**src/rtl/fifo9_gmii_tx_if.sv**
```systemverilog
// Bundle between the framer and its surroundings: FWFT FIFO read side plus the GMII transmit outputs.
interface fifo9_gmii_tx_if;
  logic [8:0] dout;
  logic       empty;
  logic       rd_en;
  logic       gmii_tx_en;
  logic       gmii_tx_er;
  logic [7:0] gmii_txd;
  logic       frame_done;
  logic       underrun;

  modport master (
    input  dout, empty,
    output rd_en, gmii_tx_en, gmii_tx_er, gmii_txd, frame_done, underrun
  );

  modport slave (
    output dout, empty,
    input  rd_en, gmii_tx_en, gmii_tx_er, gmii_txd, frame_done, underrun
  );
endinterface

```
**src/rtl/fifo9_gmii_tx.sv**
```systemverilog
// GMII TX framer fed by a 9-bit FWFT FIFO: preamble/SFD, padding, CRC-32 FCS, IFG and underrun abort.
// GMII outputs are registered; rd_en is combinational and only pops while DATA/DRAIN or a stray terminator sits in IDLE.
module fifo9_gmii_tx #(
  parameter int PREAMBLE_LEN = 7,
  parameter int ADD_PREAMBLE = 1,
  parameter int ADD_FCS      = 1,
  parameter int PAD_EN       = 1,
  parameter int MIN_LEN      = 60,
  parameter int IFG_BYTES    = 12
) (
  input  logic gmii_tx_clk,
  input  logic sys_rst,
  output logic rd_clk,
  fifo9_gmii_tx_if.master io
);

  typedef enum logic [2:0] {
    S_IDLE,
    S_PRE,
    S_SFD,
    S_DATA,
    S_PAD,
    S_FCS,
    S_IFG,
    S_DRAIN
  } state_t;

  localparam logic [3:0]  PRE_LAST = 4'(PREAMBLE_LEN);
  localparam logic [10:0] MIN_CNT  = 11'(MIN_LEN);
  localparam logic [7:0]  IFG_LOAD = 8'(IFG_BYTES - 1);
  localparam logic [31:0] CRC_INIT = 32'hFFFF_FFFF;

  state_t      state_q, state_d;
  logic [3:0]  pre_cnt_q, pre_cnt_d;
  logic [7:0]  ifg_cnt_q, ifg_cnt_d;
  logic [10:0] byte_cnt_q, byte_cnt_d;
  logic [31:0] crc_q, crc_d;
  logic [1:0]  fcs_idx_q, fcs_idx_d;
  logic [7:0]  txd_q, txd_d;
  logic        tx_en_q, tx_en_d;
  logic        tx_er_q, tx_er_d;
  logic        frame_done_q, frame_done_d;
  logic        underrun_q, underrun_d;
  logic        close_frame;
  logic [10:0] byte_cnt_inc;

  function automatic logic [31:0] crc_byte(input logic [31:0] crc, input logic [7:0] b);
    logic [31:0] c;
    c = crc ^ {24'h0, b};
    for (int k = 0; k < 8; k++) begin
      c = c[0] ? ((c >> 1) ^ 32'hEDB8_8320) : (c >> 1);
    end
    return c;
  endfunction

  function automatic logic [7:0] fcs_byte(input logic [31:0] crc, input logic [1:0] idx);
    logic [31:0] inv;
    logic [7:0]  r;
    inv = ~crc;
    case (idx)
      2'd0:    r = inv[7:0];
      2'd1:    r = inv[15:8];
      2'd2:    r = inv[23:16];
      default: r = inv[31:24];
    endcase
    return r;
  endfunction

  // The counter only feeds the pad decision, so it may stick at its maximum.
  assign byte_cnt_inc = (byte_cnt_q == 11'h7FF) ? byte_cnt_q : byte_cnt_q + 11'd1;

  assign io.rd_en = ~sys_rst & ~io.empty &
                    ((state_q == S_DATA) | (state_q == S_DRAIN) |
                     ((state_q == S_IDLE) & ~io.dout[8]));

  always_comb begin
    state_d      = state_q;
    pre_cnt_d    = pre_cnt_q;
    ifg_cnt_d    = ifg_cnt_q;
    byte_cnt_d   = byte_cnt_q;
    crc_d        = crc_q;
    fcs_idx_d    = fcs_idx_q;
    txd_d        = 8'h00;
    tx_en_d      = 1'b0;
    tx_er_d      = 1'b0;
    frame_done_d = 1'b0;
    underrun_d   = 1'b0;
    close_frame  = 1'b0;

    case (state_q)
      S_IDLE: begin
        if (!io.empty && io.dout[8]) begin
          if (ADD_PREAMBLE != 0) begin
            txd_d     = 8'h55;
            tx_en_d   = 1'b1;
            pre_cnt_d = 4'd1;
            state_d   = (PREAMBLE_LEN > 1) ? S_PRE : S_SFD;
          end else begin
            crc_d      = CRC_INIT;
            byte_cnt_d = '0;
            state_d    = S_DATA;
          end
        end
      end
      S_PRE: begin
        txd_d     = 8'h55;
        tx_en_d   = 1'b1;
        pre_cnt_d = pre_cnt_q + 4'd1;
        if (pre_cnt_d == PRE_LAST) state_d = S_SFD;
      end
      S_SFD: begin
        txd_d      = 8'hD5;
        tx_en_d    = 1'b1;
        crc_d      = CRC_INIT;
        byte_cnt_d = '0;
        state_d    = S_DATA;
      end
      S_DATA: begin
        if (io.empty) begin
          txd_d      = 8'h00;
          tx_en_d    = 1'b1;
          tx_er_d    = 1'b1;
          underrun_d = 1'b1;
          state_d    = S_DRAIN;
        end else if (io.dout[8]) begin
          txd_d      = io.dout[7:0];
          tx_en_d    = 1'b1;
          crc_d      = crc_byte(crc_q, io.dout[7:0]);
          byte_cnt_d = byte_cnt_inc;
        end else if (PAD_EN != 0 && byte_cnt_q < MIN_CNT) begin
          // Terminator cycle already carries the first pad byte to avoid a bubble.
          txd_d      = 8'h00;
          tx_en_d    = 1'b1;
          crc_d      = crc_byte(crc_q, 8'h00);
          byte_cnt_d = byte_cnt_inc;
          state_d    = S_PAD;
        end else begin
          close_frame = 1'b1;
        end
      end
      S_PAD: begin
        if (byte_cnt_q < MIN_CNT) begin
          txd_d      = 8'h00;
          tx_en_d    = 1'b1;
          crc_d      = crc_byte(crc_q, 8'h00);
          byte_cnt_d = byte_cnt_inc;
        end else begin
          close_frame = 1'b1;
        end
      end
      S_FCS: begin
        txd_d     = fcs_byte(crc_q, fcs_idx_q);
        tx_en_d   = 1'b1;
        fcs_idx_d = fcs_idx_q + 2'd1;
        if (fcs_idx_q == 2'd3) begin
          frame_done_d = 1'b1;
          state_d      = S_IFG;
        end
      end
      S_IFG: begin
        if (ifg_cnt_q == 8'd0) state_d = S_IDLE;
        else ifg_cnt_d = ifg_cnt_q - 8'd1;
      end
      S_DRAIN: begin
        if (!io.empty && !io.dout[8]) state_d = S_IFG;
      end
      default: state_d = S_IDLE;
    endcase

    if (close_frame) begin
      if (ADD_FCS != 0) begin
        txd_d     = fcs_byte(crc_q, 2'd0);
        tx_en_d   = 1'b1;
        fcs_idx_d = 2'd1;
        state_d   = S_FCS;
      end else begin
        frame_done_d = 1'b1;
        state_d      = S_IFG;
      end
    end

    // Preloaded everywhere else so IFG always starts from a full count.
    if (state_q != S_IFG) ifg_cnt_d = IFG_LOAD;
  end

  always_ff @(posedge gmii_tx_clk or posedge sys_rst) begin
    if (sys_rst) begin
      state_q      <= S_IDLE;
      pre_cnt_q    <= '0;
      ifg_cnt_q    <= '0;
      byte_cnt_q   <= '0;
      crc_q        <= CRC_INIT;
      fcs_idx_q    <= '0;
      txd_q        <= 8'h00;
      tx_en_q      <= 1'b0;
      tx_er_q      <= 1'b0;
      frame_done_q <= 1'b0;
      underrun_q   <= 1'b0;
    end else begin
      state_q      <= state_d;
      pre_cnt_q    <= pre_cnt_d;
      ifg_cnt_q    <= ifg_cnt_d;
      byte_cnt_q   <= byte_cnt_d;
      crc_q        <= crc_d;
      fcs_idx_q    <= fcs_idx_d;
      txd_q        <= txd_d;
      tx_en_q      <= tx_en_d;
      tx_er_q      <= tx_er_d;
      frame_done_q <= frame_done_d;
      underrun_q   <= underrun_d;
    end
  end

  assign rd_clk        = gmii_tx_clk;
  assign io.gmii_txd   = txd_q;
  assign io.gmii_tx_en = tx_en_q;
  assign io.gmii_tx_er = tx_er_q;
  assign io.frame_done = frame_done_q;
  assign io.underrun   = underrun_q;

endmodule

```
**src/flat_wrapper.sv**
```systemverilog
// flat-port wrapper written by rule: the top's interface ports become plain ports
module fifo9_gmii_tx_flat 
#(
  parameter int PREAMBLE_LEN = 7,
  parameter int ADD_PREAMBLE = 1,
  parameter int ADD_FCS      = 1,
  parameter int PAD_EN       = 1,
  parameter int MIN_LEN      = 60,
  parameter int IFG_BYTES    = 12
)
  (gmii_tx_clk, sys_rst, rd_clk, io_dout, io_empty, io_rd_en, io_gmii_tx_en, io_gmii_tx_er, io_gmii_txd, io_frame_done, io_underrun);
  fifo9_gmii_tx_if io_i ();
  input  logic gmii_tx_clk;
  input  logic sys_rst;
  output logic rd_clk;
  input wire logic [$bits(io_i.dout)-1:0] io_dout;
  input wire logic [$bits(io_i.empty)-1:0] io_empty;
  output wire logic [$bits(io_i.rd_en)-1:0] io_rd_en;
  output wire logic [$bits(io_i.gmii_tx_en)-1:0] io_gmii_tx_en;
  output wire logic [$bits(io_i.gmii_tx_er)-1:0] io_gmii_tx_er;
  output wire logic [$bits(io_i.gmii_txd)-1:0] io_gmii_txd;
  output wire logic [$bits(io_i.frame_done)-1:0] io_frame_done;
  output wire logic [$bits(io_i.underrun)-1:0] io_underrun;
  assign io_i.dout = io_dout;
  assign io_i.empty = io_empty;
  assign io_rd_en = io_i.rd_en;
  assign io_gmii_tx_en = io_i.gmii_tx_en;
  assign io_gmii_tx_er = io_i.gmii_tx_er;
  assign io_gmii_txd = io_i.gmii_txd;
  assign io_frame_done = io_i.frame_done;
  assign io_underrun = io_i.underrun;
  fifo9_gmii_tx #(.PREAMBLE_LEN(PREAMBLE_LEN), .ADD_PREAMBLE(ADD_PREAMBLE), .ADD_FCS(ADD_FCS), .PAD_EN(PAD_EN), .MIN_LEN(MIN_LEN), .IFG_BYTES(IFG_BYTES)) u_core (.gmii_tx_clk(gmii_tx_clk), .sys_rst(sys_rst), .rd_clk(rd_clk), .io(io_i));
endmodule
```
**config.mk**
```make
export PLATFORM = asap7
export DESIGN_NAME = fifo9_gmii_tx_flat
export DESIGN_NICKNAME = d
export VERILOG_FILES = /design/src/rtl/fifo9_gmii_tx_if.sv /design/src/rtl/fifo9_gmii_tx.sv /design/src/flat_wrapper.sv
export SDC_FILE = /design/constraint.sdc
export NUM_CORES = 1
export LEC_CHECK = 0
export BUFFER_PORTS_ARGS = -buffer_cell BUFx2_ASAP7_75t_R
export CORE_MARGIN = 1.5
export CORE_UTILIZATION = 43
export CORNER = BC
export CTS_BUF_LIST = BUFx16f_ASAP7_75t_R
export CTS_CLUSTER_DIAMETER = 20
export DETAILED_ROUTE_END_ITERATION = 16
export PLACE_DENSITY = 0.62
export SLEW_MARGIN = 10
export SYNTH_ARGS = -nofsm -noshare
export SYNTH_HDL_FRONTEND = slang
export SYNTH_SLANG_ARGS = --single-unit
```
**constraint.sdc**
```tcl
# times in ps, capacitances in fF
create_clock -name gmii_tx_clk -period 398 [get_ports gmii_tx_clk]
set_clock_uncertainty 10 [all_clocks]
set_input_delay 79.6 -clock gmii_tx_clk [delete_from_list [all_inputs] [get_ports gmii_tx_clk]]
set_output_delay 79.6 -clock gmii_tx_clk [all_outputs]
set_load 1 [all_outputs]
```
==> results.yml, run 1 <==
critical_path:
  cp.required_ps: 308
  crit_path_cell_trace: "BUFx16f > BUFx16f > BUFx2"
  cp_common_cell: "BUFx16f"
  startpoint_type: "clock port"
  timing.rr.end: "u_core.crc_q[23]"
  r2r_cells: 7
  cpPeakStageDelay_ps: 13
  reg2reg_from: "u_core.state_q[1]"
  cp-end-kind: "output port"
  r2r_slack_ps: 81
  cp_max_fo: 2
  arrival_ps: 240
  path_class: "clock port to output port"
  crit_slowest_cell: "BUFx16f"
yosys:
  ys_types: 36
  synth.cell_area_um2: 88.2
  synth.largest_area_cell: "DFFASRHQNx1"
  yosys_warnings: 1
  synth_cells: 617
  synth_flop_cell: "DFFASRHQNx1"
  postSynth.asyncResetShare_pct: 100
  synth_top_cell_area_share_pct: 30.5
  syn_area_per_cell_um2: 0.143
  synth_top_cells_by_area: "DFFASRHQNx1 31%, XNOR2x2 17%, XOR2x2 6.5%"
  synth_most_common_cell: "XNOR2x2"
  seq_area_frac_synth_pct: 30.5
  synth_seq_cells: 71
  synth_common_cells: "95 x XNOR2x2, 71 x DFFASRHQNx1, 45 x INVx1, 41 x AO21x1, 36 x XOR2x2"
die:
  die_h_um: 17.3
  core_area_um2: 201
  core.rowCount: 52
  ios: 26
  die_w_um: 17.3
  dieArea_um2: 300
  initial_utilization_pct: 43.9
global_routing:
  grt_use_total_pct: 8.48
  grt_overflow: 0
  grt_pass1_vias: 5531
  grt_pass1_wl_mm: 3.20
  grt_max_degree: 46
timing:
  setup_tns_ps: 0
  hold_viol: 0
  layout_setup_ws_ps: 68.8
  drv_slew: 0
  setup_viol: 0
  rsz0062_at_grt: "no"
  worstMarginPinSlew_ps: 173
  slew_headroom_pct: 45.9
clock_tree:
  hold_buffers: 0
  path_clk_slew_ps: 10
  cts_tree: "built"
  clk_latency_ps: 54
  post_cts.repair.setup_buffers: 0
  cts_resized: 0
placed_design:
  hpwl_mm: 1.53
  gp_congestion: 0.607
  port-buffer-count: 25
  place_ws_ps: 91.5
finish:
  drive_gt1_share_pct: 40.8
  nNetsFinal: 711
  syn_to_final_growth_pct: 11.6
  multi_input_area_um2: 56.4
  fill_cells: 983
  area.sequential_um2: 26.9
  diodes: 0
flow_run:
  drv_cap: 0
status:
  status: "complete, no violations"
drt:
  detail-route-antenna-nets: 0
  drc: 0
  vias: 6427
  route.detailed.wl_per_inst_um: 2.62
  vias_per_cell: 7.95
  wirelength_mm: 2.12
  dr.pass1.iters: 4
  drt_iter0_markers: 167
worst_hold_path:
  hold_path_class: "primary input to async pin"
-- layout make-up --
class | count | share of cell area [%]
Multi-Input combinational cell | 465 | 57.3
Sequential cell | 71 | 27.4
Clock buffer | 13 | 3.99
Tie cell | 71 | 3.16
Tap cell | 104 | 3.08
Timing Repair Buffer | 32 | 2.55
Inverter | 45 | 2.02
Clock inverter | 7 | 0.593
-- metal layers --
| layer | wire [µm] | up-vias | GRT usage, % |
|---|---|---|---|
| M1 | - | 2213 | - |
| M2 | 809 | 3659 | 20.1 |
| M3 | 1040 | 509 | 16.8 |
| M4 | 216 | 42 | 2.13 |
| M5 | 47 | 2 | 2.25 |
| M6 | 0 | 2 | 0 |
| M7 | 0 | - | 0 |
-- cell usage in the layout, fill, tap and decap left out, types with 2 or more instances in the layout --
cell type,count
AO221x1,12
OA211x2,29
BUFx2,25
INVx1,44
BUFx16f,12
DFFASRHQNx1,71
OA22x2,3
OR3x1,27
XNOR2x2,95
AND5x1,2
XNOR2x1,10
XOR2x2,36
NOR2x1,21
AND3x1,19
BUFx3,7
OR5x1,5
AO22x1,8
INVx2,3
AND4x1,3
INVx5,3
AO222x2,5
OR2x2,11
OA21x2,25
AO21x1,41
OR4x1,5
NAND2x1,32
TIEHIx1,71
AOI21x1,16
OAI22x1,5
AND2x2,27
AOI22x1,11
AO32x1,4
OAI21x1,9
-- worst max path at each step --
stage / start / to / slack (ps) / cells after the start
6_report: gmii_tx_clk / rd_clk / 69 / 3
5_1_grt: gmii_tx_clk / rd_clk / 67 / 3
3_5_place_dp: u_core.state_q[1] / u_core.crc_q[23] / 92 / 7
4_1_cts: gmii_tx_clk / rd_clk / 65 / 3
3_3_place_gp: u_core.state_q[1] / u_core.crc_q[23] / 95 / 7
2_1_floorplan: sys_rst / io_rd_en / 78 / 2
-- critical path, delay by kind of cell --
kind,cells,cell delay (ps)
buf+inv,3,39
-- cell families (layout without fill, tap and decap cells) --
family,Yosys count,after routing,synth area share [%]
buf+inv,80,97,5.55
compound gates,170,170,22.3
simple gates,154,154,15.8
xor+xnor,141,141,25.8
other cells,1,71,0.0496
flops,71,71,30.5
-- metrics by stage --
step | cells | hold WS (ps) | utilization, % | cell area (µm²)
after detailed placement | 789 | 31.3 | 46.8 | 94.0
after global placement | 789 | 30.6 | 46.8 | 94.0
after global routing | 808 | 32.9 | 49.0 | 98.4
after floorplan | 687 | 29.1 | - | 91.3
final | 808 | 30.6 | 49.0 | 98.4
after CTS | 808 | 31.5 | 49.0 | 98.4
-- state kept, by name (all words and copies together) (netlist names) --
signal,count
u_core.state_q,3
u_core.io.gmii_txd,8
u_core.io.gmii_tx_en,1
u_core.ifg_cnt_q,8
u_core.io.gmii_tx_er,1
u_core.io.frame_done,1
u_core.byte_cnt_q,11
u_core.fcs_idx_q,2
u_core.crc_q,32
u_core.pre_cnt_q,4
Power of run 1 is left out: the tool's default activity adds up to more than one toggle a clock period on the data nets, which glitch-free logic cannot reach.
==> run 2: changes to the inputs <==
--- a/config.mk
+++ b/config.mk
@@ -12,7 +12,7 @@
 export CTS_BUF_LIST = BUFx16f_ASAP7_75t_R
 export CTS_CLUSTER_DIAMETER = 20
 export DETAILED_ROUTE_END_ITERATION = 16
-export PLACE_DENSITY = 0.62
+export PLACE_DENSITY = 0.6
 export SLEW_MARGIN = 10
 export SYNTH_ARGS = -nofsm -noshare
 export SYNTH_HDL_FRONTEND = slang
==> constraint.sdc (replaced) <==
# times in ps, capacitances in fF
create_clock -name gmii_tx_clk -period 305 [get_ports gmii_tx_clk]
set_clock_uncertainty 10 [all_clocks]
set_input_delay 61 -clock gmii_tx_clk [delete_from_list [all_inputs] [get_ports gmii_tx_clk]]
set_output_delay 61 -clock gmii_tx_clk [all_outputs]
set_load 1 [all_outputs]
==> results.yml, run 2 (same netlist as run 1, synthesis figures left out) <==
status:
  status: "complete, no violations"
finish:
  largest_register: "u_core.crc_q"
  final_common_cell: "XNOR2x2"
  largest_reg_flops: 32
  mostFrequentLayoutCells: "95 x XNOR2x2, 71 x DFFASRHQNx1, 71 x TIEHIx1"
  diodes: 0
  syn_to_final_growth_pct: 13.3
  drive_gt1_share_pct: 42.1
  reg_top3: "u_core.crc_q (32), u_core.byte_cnt_q (11)"
  nNetsFinal: 729
drt:
  wirelength_mm: 2.18
  vias_per_cell: 7.78
  drt_iter0_markers: 146
  route.detailed.wl_per_inst_um: 2.64
  dr.pass1.iters: 4
  detail-route-antenna-nets: 0
  drc: 0
  vias: 6424
global_routing:
  grt_use_total_pct: 8.83
  grt_pass1_vias: 5652
  grt_overflow: 0
  grt_max_degree: 72
  grt_pass1_wl_mm: 3.27
die:
  core_area_um2: 201
  ios: 26
  core.rowCount: 52
  die_h_um: 17.3
  initial_utilization_pct: 43.9
  die_w_um: 17.3
  dieArea_um2: 300
critical_path:
  cp_max_fo: 8
  crit_slowest_cell: "DFFASRHQNx1"
  startpoint_type: "flop"
  path_delay_family: "buffers and inverters"
  critical_path_buf_inv_count: 3
  cp.required_ps: 234
  cp_common_cell: "BUFx3"
  crit_path_cell_trace: "BUFx3 > NOR2x1 > BUFx3 > OA211x2 > BUFx2"
  cp-end-kind: "output port"
  path_class: "flop to output port"
  cpPeakStageDelay_ps: 54
  arrival_ps: 204
timing:
  drv_slew: 0
  setup_tns_ps: 0
  period_share_pct: 90.1
  max_freq_ghz: 3.64
  setup_viol: 0
  period_minus_slack_ps: 275
  slew_headroom_pct: 62.0
  hold_viol: 0
  worstMarginPinSlew_ps: 122
  rsz0062_at_grt: "no"
placed_design:
  gp_congestion: 0.634
  hpwl_mm: 1.63
  port-buffer-count: 25
flow_run:
  drv_cap: 0
clock_tree:
  cts_tree: "built"
  cts_resized: 0
  hold_buffers: 0
  post_cts.repair.setup_buffers: 0
  path_clk_slew_ps: 11
  clk_latency_ps: 53
worst_hold_path:
  hold_path_class: "primary input to flop"
==> run 2: through the flow <==
step | instances | cell area (µm²) | setup WS (ps) | utilization (%) | hold WS (ps)
2_1_floorplan | 687 | 91.3 | 22.4 | - | 29.1
3_3_place_gp | 807 | 95.5 | 37.0 | 47.6 | 30.4
3_5_place_dp | 807 | 95.5 | 37.2 | 47.6 | 31.5
4_1_cts | 826 | 100 | 27.5 | 49.8 | 10.1
5_1_grt | 826 | 100 | 24.4 | 49.8 | 12.7
6_report | 826 | 100 | 30.3 | 49.8 | 13.0
==> run 2: final cells by class <==
cell class | count | area (µm²)
Fill cell | 1027 | 101
Multi-Input combinational cell | 465 | 56.4
Sequential cell | 71 | 26.9
Timing Repair Buffer | 50 | 4.08
Clock buffer | 13 | 3.92
Tie cell | 71 | 3.11
Tap cell | 104 | 3.03
Inverter | 45 | 1.98
Clock inverter | 7 | 0.583
==> run 2: final timing paths <==
check / start / endpoint / slack (ps) / cells past startpoint
worst max-delay path: u_core.state_q[1] / io_rd_en / 30 / 5
worst min-delay path: io_empty / u_core.io.gmii_tx_er / 13 / 2
worst max register to register: u_core.crc_q[1] / u_core.crc_q[23] / 33 / 7
worst min register to register: u_core.byte_cnt_q[5] / u_core.byte_cnt_q[5] / 31 / 1
max in group asynchronous: sys_rst / u_core.crc_q[17] / 192 / 3
min in group asynchronous: sys_rst / u_core.io.frame_done / 26 / 3
==> run 2: routing by layer <==
metal	vias to the layer above	GRT usage (%)	wire (µm)
M4	52	1.50	160
M1	2247	-	-
M5	0	2.93	59
M3	417	18.3	1110
M6	0	0	0
M2	3708	20.1	853
M7	-	0	0
Power of run 2 is left out for the same reason.
